File: src/rtl/ex_operand_stage.sv
// rtl/ex_operand_stage.sv - ID/EX operand register with RAW forwarding and load-use interlock
//
// Purpose: registers the decoded instruction into the execute slot, resolving
// rs1/rs2 against the executing instruction (EX) and the writeback port (WB),
// selecting the ALU A/B operands, and flagging a load-use hazard to decode.
//
// Ports:
//   clk_i, rst_ni               clock (rising edge), asynchronous active-low reset
//   id_*_i                      decoded instruction fields from the decode slot
//   ex_alu_result_i             current ALU output, forwarded from EX
//   wb_wen_i/wb_rd_addr_i/wb_data_i  writeback port, forwarded from WB
//   stall_i, flush_i            hold / squash the EX slot
//   ex_valid_o .. ex_is_load_o  registered execute-slot contents
//   hazard_stall_o              combinational load-use interlock toward decode

module ex_operand_stage #(
  parameter int XLEN = 32
) (
  input  logic            clk_i,
  input  logic            rst_ni,
  input  logic            id_valid_i,
  input  logic [4:0]      id_rs1_addr_i,
  input  logic [4:0]      id_rs2_addr_i,
  input  logic [XLEN-1:0] id_rs1_data_i,
  input  logic [XLEN-1:0] id_rs2_data_i,
  input  logic [XLEN-1:0] id_pc_i,
  input  logic [XLEN-1:0] id_imm_i,
  input  logic [1:0]      id_a_sel_i,
  input  logic            id_b_sel_i,
  input  logic [4:0]      id_alu_ctl_i,
  input  logic [6:0]      id_funct7_i,
  input  logic [4:0]      id_rd_addr_i,
  input  logic            id_reg_wen_i,
  input  logic            id_is_load_i,
  input  logic [XLEN-1:0] ex_alu_result_i,
  input  logic            wb_wen_i,
  input  logic [4:0]      wb_rd_addr_i,
  input  logic [XLEN-1:0] wb_data_i,
  input  logic            stall_i,
  input  logic            flush_i,
  output logic            ex_valid_o,
  output logic [XLEN-1:0] alu_a_o,
  output logic [XLEN-1:0] alu_b_o,
  output logic [4:0]      alu_ctl_o,
  output logic [6:0]      alu_funct7_o,
  output logic [XLEN-1:0] ex_store_data_o,
  output logic [4:0]      ex_rd_addr_o,
  output logic            ex_reg_wen_o,
  output logic            ex_is_load_o,
  output logic            hazard_stall_o
);

  logic            ex_valid_q, ex_valid_d;
  logic [XLEN-1:0] alu_a_q, alu_a_d;
  logic [XLEN-1:0] alu_b_q, alu_b_d;
  logic [4:0]      alu_ctl_q, alu_ctl_d;
  logic [6:0]      alu_funct7_q, alu_funct7_d;
  logic [XLEN-1:0] store_data_q, store_data_d;
  logic [4:0]      rd_addr_q, rd_addr_d;
  logic            reg_wen_q, reg_wen_d;
  logic            is_load_q, is_load_d;

  logic            ex_fwd_ok;
  logic [XLEN-1:0] rs1_fwd, rs2_fwd;
  logic [XLEN-1:0] op_a, op_b;
  logic            hazard;

  // A load's result is not available in EX, so it never forwards from there;
  // that case is covered by the interlock plus WB forwarding one cycle later.
  assign ex_fwd_ok = ex_valid_q & reg_wen_q & ~is_load_q;

  always_comb begin
    rs1_fwd = id_rs1_data_i;
    if (id_rs1_addr_i == 5'd0) begin
      rs1_fwd = '0;
    end else if (ex_fwd_ok && (rd_addr_q == id_rs1_addr_i)) begin
      rs1_fwd = ex_alu_result_i;
    end else if (wb_wen_i && (wb_rd_addr_i == id_rs1_addr_i)) begin
      rs1_fwd = wb_data_i;
    end
  end

  always_comb begin
    rs2_fwd = id_rs2_data_i;
    if (id_rs2_addr_i == 5'd0) begin
      rs2_fwd = '0;
    end else if (ex_fwd_ok && (rd_addr_q == id_rs2_addr_i)) begin
      rs2_fwd = ex_alu_result_i;
    end else if (wb_wen_i && (wb_rd_addr_i == id_rs2_addr_i)) begin
      rs2_fwd = wb_data_i;
    end
  end

  always_comb begin
    unique case (id_a_sel_i)
      2'd0:    op_a = rs1_fwd;
      2'd1:    op_a = id_pc_i;
      default: op_a = '0;
    endcase
    op_b = id_b_sel_i ? id_imm_i : rs2_fwd;
  end

  // Matches on rs2 even for formats that ignore it; a spare bubble is harmless.
  assign hazard = id_valid_i & ex_valid_q & is_load_q & (rd_addr_q != 5'd0) &
                  ((rd_addr_q == id_rs1_addr_i) | (rd_addr_q == id_rs2_addr_i));
  assign hazard_stall_o = hazard;

  always_comb begin
    ex_valid_d   = ex_valid_q;
    alu_a_d      = alu_a_q;
    alu_b_d      = alu_b_q;
    alu_ctl_d    = alu_ctl_q;
    alu_funct7_d = alu_funct7_q;
    store_data_d = store_data_q;
    rd_addr_d    = rd_addr_q;
    reg_wen_d    = reg_wen_q;
    is_load_d    = is_load_q;
    if (flush_i) begin
      ex_valid_d = 1'b0;
      reg_wen_d  = 1'b0;
      is_load_d  = 1'b0;
    end else if (stall_i) begin
      // hold everything
    end else if (hazard) begin
      ex_valid_d = 1'b0;
      reg_wen_d  = 1'b0;
      is_load_d  = 1'b0;
    end else begin
      ex_valid_d   = id_valid_i;
      alu_a_d      = op_a;
      alu_b_d      = op_b;
      alu_ctl_d    = id_alu_ctl_i;
      alu_funct7_d = id_funct7_i;
      store_data_d = rs2_fwd;
      rd_addr_d    = id_rd_addr_i;
      reg_wen_d    = id_valid_i & id_reg_wen_i;
      is_load_d    = id_valid_i & id_is_load_i;
    end
  end

  always_ff @(posedge clk_i or negedge rst_ni) begin
    if (!rst_ni) begin
      ex_valid_q   <= 1'b0;
      alu_a_q      <= '0;
      alu_b_q      <= '0;
      alu_ctl_q    <= '0;
      alu_funct7_q <= '0;
      store_data_q <= '0;
      rd_addr_q    <= '0;
      reg_wen_q    <= 1'b0;
      is_load_q    <= 1'b0;
    end else begin
      ex_valid_q   <= ex_valid_d;
      alu_a_q      <= alu_a_d;
      alu_b_q      <= alu_b_d;
      alu_ctl_q    <= alu_ctl_d;
      alu_funct7_q <= alu_funct7_d;
      store_data_q <= store_data_d;
      rd_addr_q    <= rd_addr_d;
      reg_wen_q    <= reg_wen_d;
      is_load_q    <= is_load_d;
    end
  end

  assign ex_valid_o      = ex_valid_q;
  assign alu_a_o         = alu_a_q;
  assign alu_b_o         = alu_b_q;
  assign alu_ctl_o       = alu_ctl_q;
  assign alu_funct7_o    = alu_funct7_q;
  assign ex_store_data_o = store_data_q;
  assign ex_rd_addr_o    = rd_addr_q;
  assign ex_reg_wen_o    = reg_wen_q;
  assign ex_is_load_o    = is_load_q;

endmodule
File: config.mk
export PLATFORM = asap7
export DESIGN_NAME = ex_operand_stage
export DESIGN_NICKNAME = d
export VERILOG_FILES = /design/src/rtl/ex_operand_stage.sv
export SDC_FILE = /design/constraint.sdc
export NUM_CORES = 1
export LEC_CHECK = 0
export BUFFER_PORTS_ARGS = -buffer_cell BUFx2_ASAP7_75t_R
export CORE_MARGIN = 1
export CORE_UTILIZATION = 45
export CORNER = WC
export CTS_CLUSTER_DIAMETER = 5
export DETAILED_ROUTE_END_ITERATION = 8
export PLACE_DENSITY = 0.75
export SETUP_SLACK_MARGIN = 50.0
export SLEW_MARGIN = 20
export SYNTH_ARGS = -nofsm -noshare
export SYNTH_HDL_FRONTEND = slang
export SYNTH_SLANG_ARGS = --single-unit
File: constraint.sdc
# times in ps, capacitances in fF
create_clock -name clk_i -period 715 [get_ports clk_i]
set_input_delay 143 -clock clk_i [delete_from_list [all_inputs] [get_ports clk_i]]
set_output_delay 143 -clock clk_i [all_outputs]
set_load 0.5 [all_outputs]
### Yosys cells after proc, flatten, opt, wreduce, memory -nomap -nowiden

Index checks and enable logic that the tools add are counted.

* bits in registers: 116
* latch bits: 0
* RAM bits: 0
* memory bits (read-only): 0
* output and inout port bits: 117
* word-level logic and storage cells: 54
* memories kept: 0

* add/sub/neg operators: 0
* multipliers: 0
* div/mod/pow operators: 0
* $lt $le $gt $ge: 0
* equal/unequal tests: 6
* shift operators: 0
* multiplexer cells: 17
* bitwise gates (word level): 13
* reduce and logical (&&, ||, !) cells: 9

Operators with widths (number)
* 32-bit 2-to-1 mux: 7
* 32-bit one-hot mux with 2 select lines: 1
* 5-bit equality test: 4
* 5-bit zero test: 2
* 1-bit 2-to-1 mux: 9
* 1-bit AND: 8
* 5-bit nonzero test: 1
* 1-bit logical AND: 4
* 1-bit inverter: 4
* 3-bit AND reduction: 1
* 2-bit by 1-bit equality test with 1-bit output (second input constant): 1
* 2-bit zero test: 1
* 2-bit by 1-bit inequality test with 1-bit output (second input constant): 1
* 1-bit bitwise OR: 1

### Depth between registers and ports, before layout

Gate-level depths: netlist of the first run.

* depth in word-level cells: 7
* gate-level depth with buffers: 8
* depth with buffers taken out: 6

### Least setup slack after synthesis of the first run

No wires, ideal clock.

* kind: in2out
* from: in id_rs1_addr_i[4]
* to: out hazard_stall_o
* arrival time: 406.3 ps
* slack: 165.7 ps
* cell stages on the path: 6
* path buffers: 2
* cell sequence: XNOR2x1 -> OR5x1 -> AO21x2 -> BUFx2 -> BUFx3 -> INVx1

* longest elaborated chain between the ends: 3

Ends and longest elaborated chain
* start, declared: line 22 `input logic [4:0] id_rs1_addr_i,`
* 5-bit equality test: line 105 `((rd_addr_q == id_rs1_addr_i) | (rd_addr_q == id_rs2_addr_i));`
* 1-bit bitwise OR: line 105
* 1-bit AND: line 104 `assign hazard = id_valid_i & ex_valid_q & is_load_q & (rd_addr_q != 5'd0) &`
* end, declared: line 50 `output logic hazard_stall_o`

No other way between the ends.

### Final worst setup path of the first run

* from: reg rd_addr_q[4], in the netlist ex_rd_addr_o[4]
* to: out hazard_stall_o

* longest elaborated chain between the ends: 3

Ends and longest elaborated chain
* start, declared: line 59 `logic [4:0] rd_addr_q, rd_addr_d;`
* start signal, assigned: line 159 `rd_addr_q <= rd_addr_d;`
* 5-bit equality test / 5-bit nonzero test (equally long branches): line 105, 104
* 1-bit bitwise OR / 1-bit AND (equally long branches): line 105, 104
* 1-bit AND *: line 104

Every way passes the cells marked *; elsewhere a longest branch is shown, timed or not.

==> results of run 1 <==
-- final cells by class --
class / instances / area (um2) / share of cell area (%)
multi-input combinational: 501 / 55.3 / 37.8
sequential: 116 / 44.0 / 30.1
timing repair buffer: 375 / 27.9 / 19.1
inverter: 129 / 5.67 / 3.88
tie: 116 / 5.07 / 3.47
clock buffer: 22 / 4.20 / 2.87
tap: 114 / 3.32 / 2.27
clock inverter: 10 / 0.860 / 0.588
-- kinds of logic (layout without fill, tap and decap cells) --
family,count (synthesis),after routing,synth area share (%)
buf+inv,208,536,10.8
xor+xnor,16,16,2.45
other cells,1,116,0.0393
simple gates,157,157,12.8
flops,116,116,39.6
compound gates,327,328,34.4
-- what timing repair did --
item,in CTS,in global routing
endpoints found under the setup margin,1,1
setup buffers,0,3
resized for setup,0,0
pin swaps,1,1
gates cloned,1,0
-- final timing paths --
path | start | end | cells past startpoint
setup / recovery | ex_rd_addr_o[4] | hazard_stall_o | 5
hold / removal | rst_ni | alu_b_o[14] | 1
setup reg to reg | ex_rd_addr_o[4] | alu_b_o[24] | 8
hold reg to reg | ex_store_data_o[25] | ex_store_data_o[25] | 2
max in group asynchronous | rst_ni | alu_a_o[26] | 2
min in group clk_i | id_is_load_i | ex_is_load_o | 2
-- through the flow --
step | hold slack, ps | instance area (um2)
final | 48.1 | 146
after global routing | 47.8 | 146
after CTS | 53.2 | 146
after detailed placement | 102 | 141
after global placement | 102 | 141
after floorplan | 101 | 116
-- layer usage --
layer	vias up	global-route usage (%)
M2	5483	31.0
M7	-	0
M6	0	0
M4	253	4.97
M3	1151	25.3
M5	2	6.15
M1	3711	-
-- power by group through the flow --
stage	registers, uW	clock network, uW	logic (uW)
after floorplan	160	0	79.1
final	158	171	135
after global placement	161	0	133
after CTS	159	171	135
after global routing	159	176	141
after detailed placement	161	0	134
-- worst reg2reg max path, stage by stage, from the launching register on --
cell and delay [ps]:
DFFASRHQNx1 124, XNOR2x1 47, OR5x1 97, AO21x2 62, BUFx2 47, NAND2x2 25, BUFx3 86, AO21x1 70
OA22x2 33
-- synthesized netlist by cell type, drive strengths merged (2+ instances only) --
cell | count | area (um2)
INV | 129 | 5.67
DFFASRHQN | 116 | 44.0
AO21 | 114 | 9.99
AND3 | 102 | 8.92
BUF | 79 | 6.28
AO221 | 64 | 9.36
OA22 | 64 | 9.33
OA211 | 45 | 5.25
AND2 | 38 | 3.38
OA21 | 32 | 3.27
XNOR2 | 15 | 2.57
OR5 | 4 | 0.481
AO32 | 3 | 0.350
NOR2 | 3 | 0.262
NAND2 | 2 | 0.233
OR2 | 2 | 0.175
OR4 | 2 | 0.219
-- sequential cells by signal, summed over array words and instances (netlist names) --
name             cells
alu_b_o             32
ex_store_data_o     32
ex_is_load_o         1
ex_rd_addr_o         5
alu_a_o             32
alu_ctl_o            5
alu_funct7_o         7
ex_valid_o           1
ex_reg_wen_o         1
-- cell usage in the layout, fill, tap and decap left out, types with 37 or more instances in the layout --
| master | count |
|---|---|
| TIEHIx1 | 116 |
| OA211x2 | 45 |
| AND2x2 | 37 |
| AND3x1 | 102 |
| OA22x2 | 64 |
| INVx1 | 127 |
| AO21x1 | 114 |
| AO221x1 | 62 |
| BUFx2 | 365 |
| DFFASRHQNx1 | 116 |
==> results.json, run 1 <==
{
  "status": "finished, final reports clean",
  "grt_pass1_vias": 9718,
  "clockRootBuffer": "BUFx4",
  "area_delta_synth_final_pct": 31.6,
  "critPathArrivalTime_ps": 506,
  "place_ws_ps": 75.5,
  "layout-drive-gt1-share_pct": 47.5,
  "num_rows": 57,
  "grt_pass1_wl_mm": 5.41,
  "avgSynthCellArea_um2": 0.135,
  "worst_slew_pin_slew_ps": 221,
  "maxCapViolCount": 0,
  "power_frac_clock_pct": 36.8,
  "top_layer_used": "M6",
  "drt_iter0_markers": 345,
  "die_w_um": 17.7,
  "finish.utilization_pct": 60.7,
  "hold_path_class": "in2async",
  "period_share_pct": 90.8,
  "async_reset_ff_share_pct": 100,
  "startpoint_type": "register",
  "htree_levels": 4,
  "layout_setup_ws_ps": 65.9,
  "core_area_um2": 241,
  "max-vdd-ir-drop_mv": 1.33,
  "synth_cell_type_count": 39,
  "hold_buffers": 0,
  "p_comb_share_pct": 29.0,
  "p_seq_share_pct": 34.1,
  "criticalPathCategory": "reg2out",
  "slew_headroom_pct": 30.9,
  "clock.fmax_ghz": 1.54,
  "finalSetupViolations": 0,
  "ant_nets": 0,
  "syn_area_um2": 111,
  "dp_hpwl_mm": 2.70,
  "clock_skew_ps": 8.97,
  "layoutNonFillerInstCount": 1383,
  "grt_overflow": 0,
  "power_leakage_uw": 1.46,
  "p_int_uw": 324,
  "die-area_um2": 314,
  "numPortBuffers": 351,
  "cts.sinks": 116,
  "min_period_ps": 649,
  "crit_slowest_cell": "DFFASRHQNx1",
  "drc": 0,
  "n_antenna_cell": 0,
  "crit_family": "flip-flops",
  "clock_latency_ps": 125,
  "die_h_um": 17.7,
  "clk_transition_reported_paths_ps": 24,
  "synth_warnings": 1,
  "synthFlopType": "DFFASRHQNx1",
  "p_sw_share_pct": 29.9,
  "drt_first_pass_iters": 4,
  "netlist_instances": 825,
  "final_nets": 1491,
  "routed_via_density": 7.66,
  "ff2ff_setup_slack_ps": 90,
  "cts_tree": "done",
  "io_pins": 352,
  "m2_length_mm": 1.22,
  "ys_seq_area_share_pct": 39.6,
  "synth_seq_cells": 116,
  "wirelength_mm": 3.67,
  "cts_buffer_depth": 2,
  "dp.cells": 1345,
  "critPathMaxStageDelay_ps": 124,
  "path_cells": "XNOR2x1 -> OR5x1 -> AO21x2 -> INVx1 -> BUFx2",
  "initial_core_util_pct": 46.1,
  "rsz0062_at_grt": "no",
  "powerDensity_nw_per_um2": 3170,
  "final.fill_count": 1333,
  "cp_max_fo": 6,
  "crit_buf_inv": 2,
  "slew_violations": 0,
  "cts_buffers": 17,
  "vias": 10600,
  "m4_length_um": 564,
  "finalSetupTns_ps": 0,
  "hold_violations": 0,
  "switchingPower_uw": 139,
  "wl_m3_mm": 1.63,
  "routedWlPerCell_um": 2.66,
  "total_power_uw": 464,
  "grt_start_max_net_pins": 66,
  "routabilityCongestion": 0.600,
  "cp.required_ps": 572,
  "critical_path.endpoint_type": "output pin",
  "track_usage_pct": 13.6
}
No activity file was read; power rests on OpenSTA's default activity.
==> run 2, diff against run 1 <==
--- a/config.mk
+++ b/config.mk
@@ -7,11 +7,11 @@
 export LEC_CHECK = 0
 export BUFFER_PORTS_ARGS = -buffer_cell BUFx2_ASAP7_75t_R
 export CORE_MARGIN = 1
-export CORE_UTILIZATION = 45
+export CORE_UTILIZATION = 55
 export CORNER = WC
 export CTS_CLUSTER_DIAMETER = 5
 export DETAILED_ROUTE_END_ITERATION = 8
-export PLACE_DENSITY = 0.75
+export PLACE_DENSITY = 0.89
 export SETUP_SLACK_MARGIN = 50.0
 export SLEW_MARGIN = 20
 export SYNTH_ARGS = -nofsm -noshare
==> run 2 against run 1 <==
Effect of this change:
- critical endpoint unchanged
- largest power group unchanged
- routed wire length shrank 5.5%
- worst hold slack worse by 28 ps
- clock-buffer cell count unchanged
- final cell count is 0.36% lower
==> results.json, run 2 (synthesized netlist as in run 1, its figures left out) <==
{
  "layoutNonFillerInstCount": 1378,
  "vias": 10700,
  "drt_first_pass_iters": 4,
  "finalSetupViolations": 0,
  "max-vdd-ir-drop_mv": 1.14,
  "min_period_ps": 648,
  "critPathArrivalTime_ps": 505,
  "io_pins": 352,
  "ant_nets": 0,
  "dp.cells": 1334,
  "startpoint_type": "register",
  "cp.required_ps": 572,
  "area_delta_synth_final_pct": 32.2,
  "cts_tree": "done",
  "dp_hpwl_mm": 2.61,
  "status": "finished, final reports clean",
  "clock_skew_ps": 7.34,
  "period_share_pct": 90.6,
  "slew_violations": 0,
  "drc": 0,
  "hold_violations": 0,
  "cts_buffers": 17,
  "final_common_cell": "BUFx2",
  "finalSetupTns_ps": 0,
  "initial_core_util_pct": 56.0,
  "slew_headroom_pct": 34.5,
  "critical_path.endpoint_type": "output pin",
  "drt_iter0_markers": 407,
  "grt_pass1_vias": 9680,
  "m2_length_mm": 1.01,
  "num_rows": 52,
  "layout_setup_ws_ps": 66.9,
  "wirelength_mm": 3.47,
  "numPortBuffers": 351,
  "routed_via_density": 7.73,
  "layout-drive-gt1-share_pct": 47.8,
  "htree_levels": 4,
  "track_usage_pct": 15.6,
  "r2r_end": "alu_a_o[19]",
  "grt_pass1_wl_mm": 5.15,
  "die_w_um": 16.2,
  "final_cell_mix": "367 x BUFx2, 127 x INVx1, 116 x DFFASRHQNx1, 116 x TIEHIx1, 113 x AO21x1",
  "final_nets": 1496,
  "ff2ff_setup_slack_ps": 108,
  "die_h_um": 16.2,
  "grt_overflow": 0,
  "reg2reg_depth": 8,
  "power_leakage_uw": 1.48,
  "cts_buffer_depth": 2,
  "routedWlPerCell_um": 2.52,
  "cts.sinks": 116,
  "clk_transition_reported_paths_ps": 22,
  "grt_start_max_net_pins": 81,
  "total_power_uw": 463,
  "worst_slew_pin_slew_ps": 210,
  "m4_length_um": 641,
  "core_area_um2": 199,
  "place_ws_ps": 98.9,
  "hold_buffers": 0,
  "rsz0062_at_grt": "no",
  "n_antenna_cell": 0,
  "wl_m3_mm": 1.59,
  "die-area_um2": 263,
  "crit_start": "ex_rd_addr_o[1]",
  "powerDensity_nw_per_um2": 3150,
  "r2r-start": "ex_rd_addr_o[1]",
  "criticalPathCategory": "reg2out",
  "routabilityCongestion": 0.592,
  "clockRootBuffer": "BUFx4",
  "clock_latency_ps": 122,
  "hold_path_class": "in2async",
  "cp_max_fo": 11,
  "clock.fmax_ghz": 1.54,
  "final.fill_count": 1037,
  "maxCapViolCount": 0,
  "endpoint": "hazard_stall_o"
}
[run 2: routing by layer]
| metal | vias to the layer above | share of wire [%] | global-route usage [%] |
|---|---|---|---|
| M7 | - | 0 | 0 |
| M6 | 0 | 0 | 0 |
| M5 | 2 | 6.6 | 6.14 |
| M4 | 228 | 18 | 6.44 |
| M3 | 1245 | 46 | 30.2 |
| M2 | 5455 | 29 | 33.9 |
| M1 | 3721 | - | - |
[run 2: layout make-up]
type                       instances  area (um2)  share of cell area [%]
multi-input combinational        500        55.2                    37.6
sequential                       116        44.0                    29.9
clock buffer                      22        4.20                    2.86
tap                              104        3.03                    2.06
timing repair buffer             381        29.0                    19.7
clock inverter                    10       0.860                   0.585
inverter                         129        5.67                    3.86
tie                              116        5.07                    3.45
[run 2: metrics by stage]
step,utilization (%),area [um2],hold slack (ps)
3_5_place_dp,70.6,140,102
4_1_cts,73.2,145,55.5
5_1_grt,74.0,147,12.8
3_3_place_gp,70.6,140,102
6_report,74.0,147,19.7
2_1_floorplan,-,116,101
[run 2: where the power goes]
part | switching [uW] | internal [uW] | leakage, uW | total [uW]
clock network | 67.7 | 99.8 | 0.0994 | 168
logic | 61.2 | 74.2 | 1.10 | 136
registers | 7.36 | 151 | 0.283 | 159
[run 2: timing repair]
action	CTS	global route
setup buffers	3	3
endpoints found under the setup margin	1	1
resized for setup	0	1
pin swaps	2	2
[run 2: worst min path at each step]
stage                              startpoint             endpoint  slack, ps  cells after the start
after floorplan                  alu_ctl_o[0]         alu_ctl_o[0]        101                      2
final                                  rst_ni          alu_a_o[14]         20                      1
after global placement    ex_store_data_o[27]  ex_store_data_o[27]        102                      2
after global routing                   rst_ni          alu_a_o[14]         13                      1
after CTS                        id_is_load_i         ex_is_load_o         56                      2
after detailed placement   ex_store_data_o[7]   ex_store_data_o[7]        102                      2
[run 2: worst max-delay path: stages (launching register included)]
cell         delay, ps
DFFASRHQNx1        125
XNOR2x1             46
OR5x1               83
AO21x2              45
BUFx3               39
INVx1               16
BUFx2               26
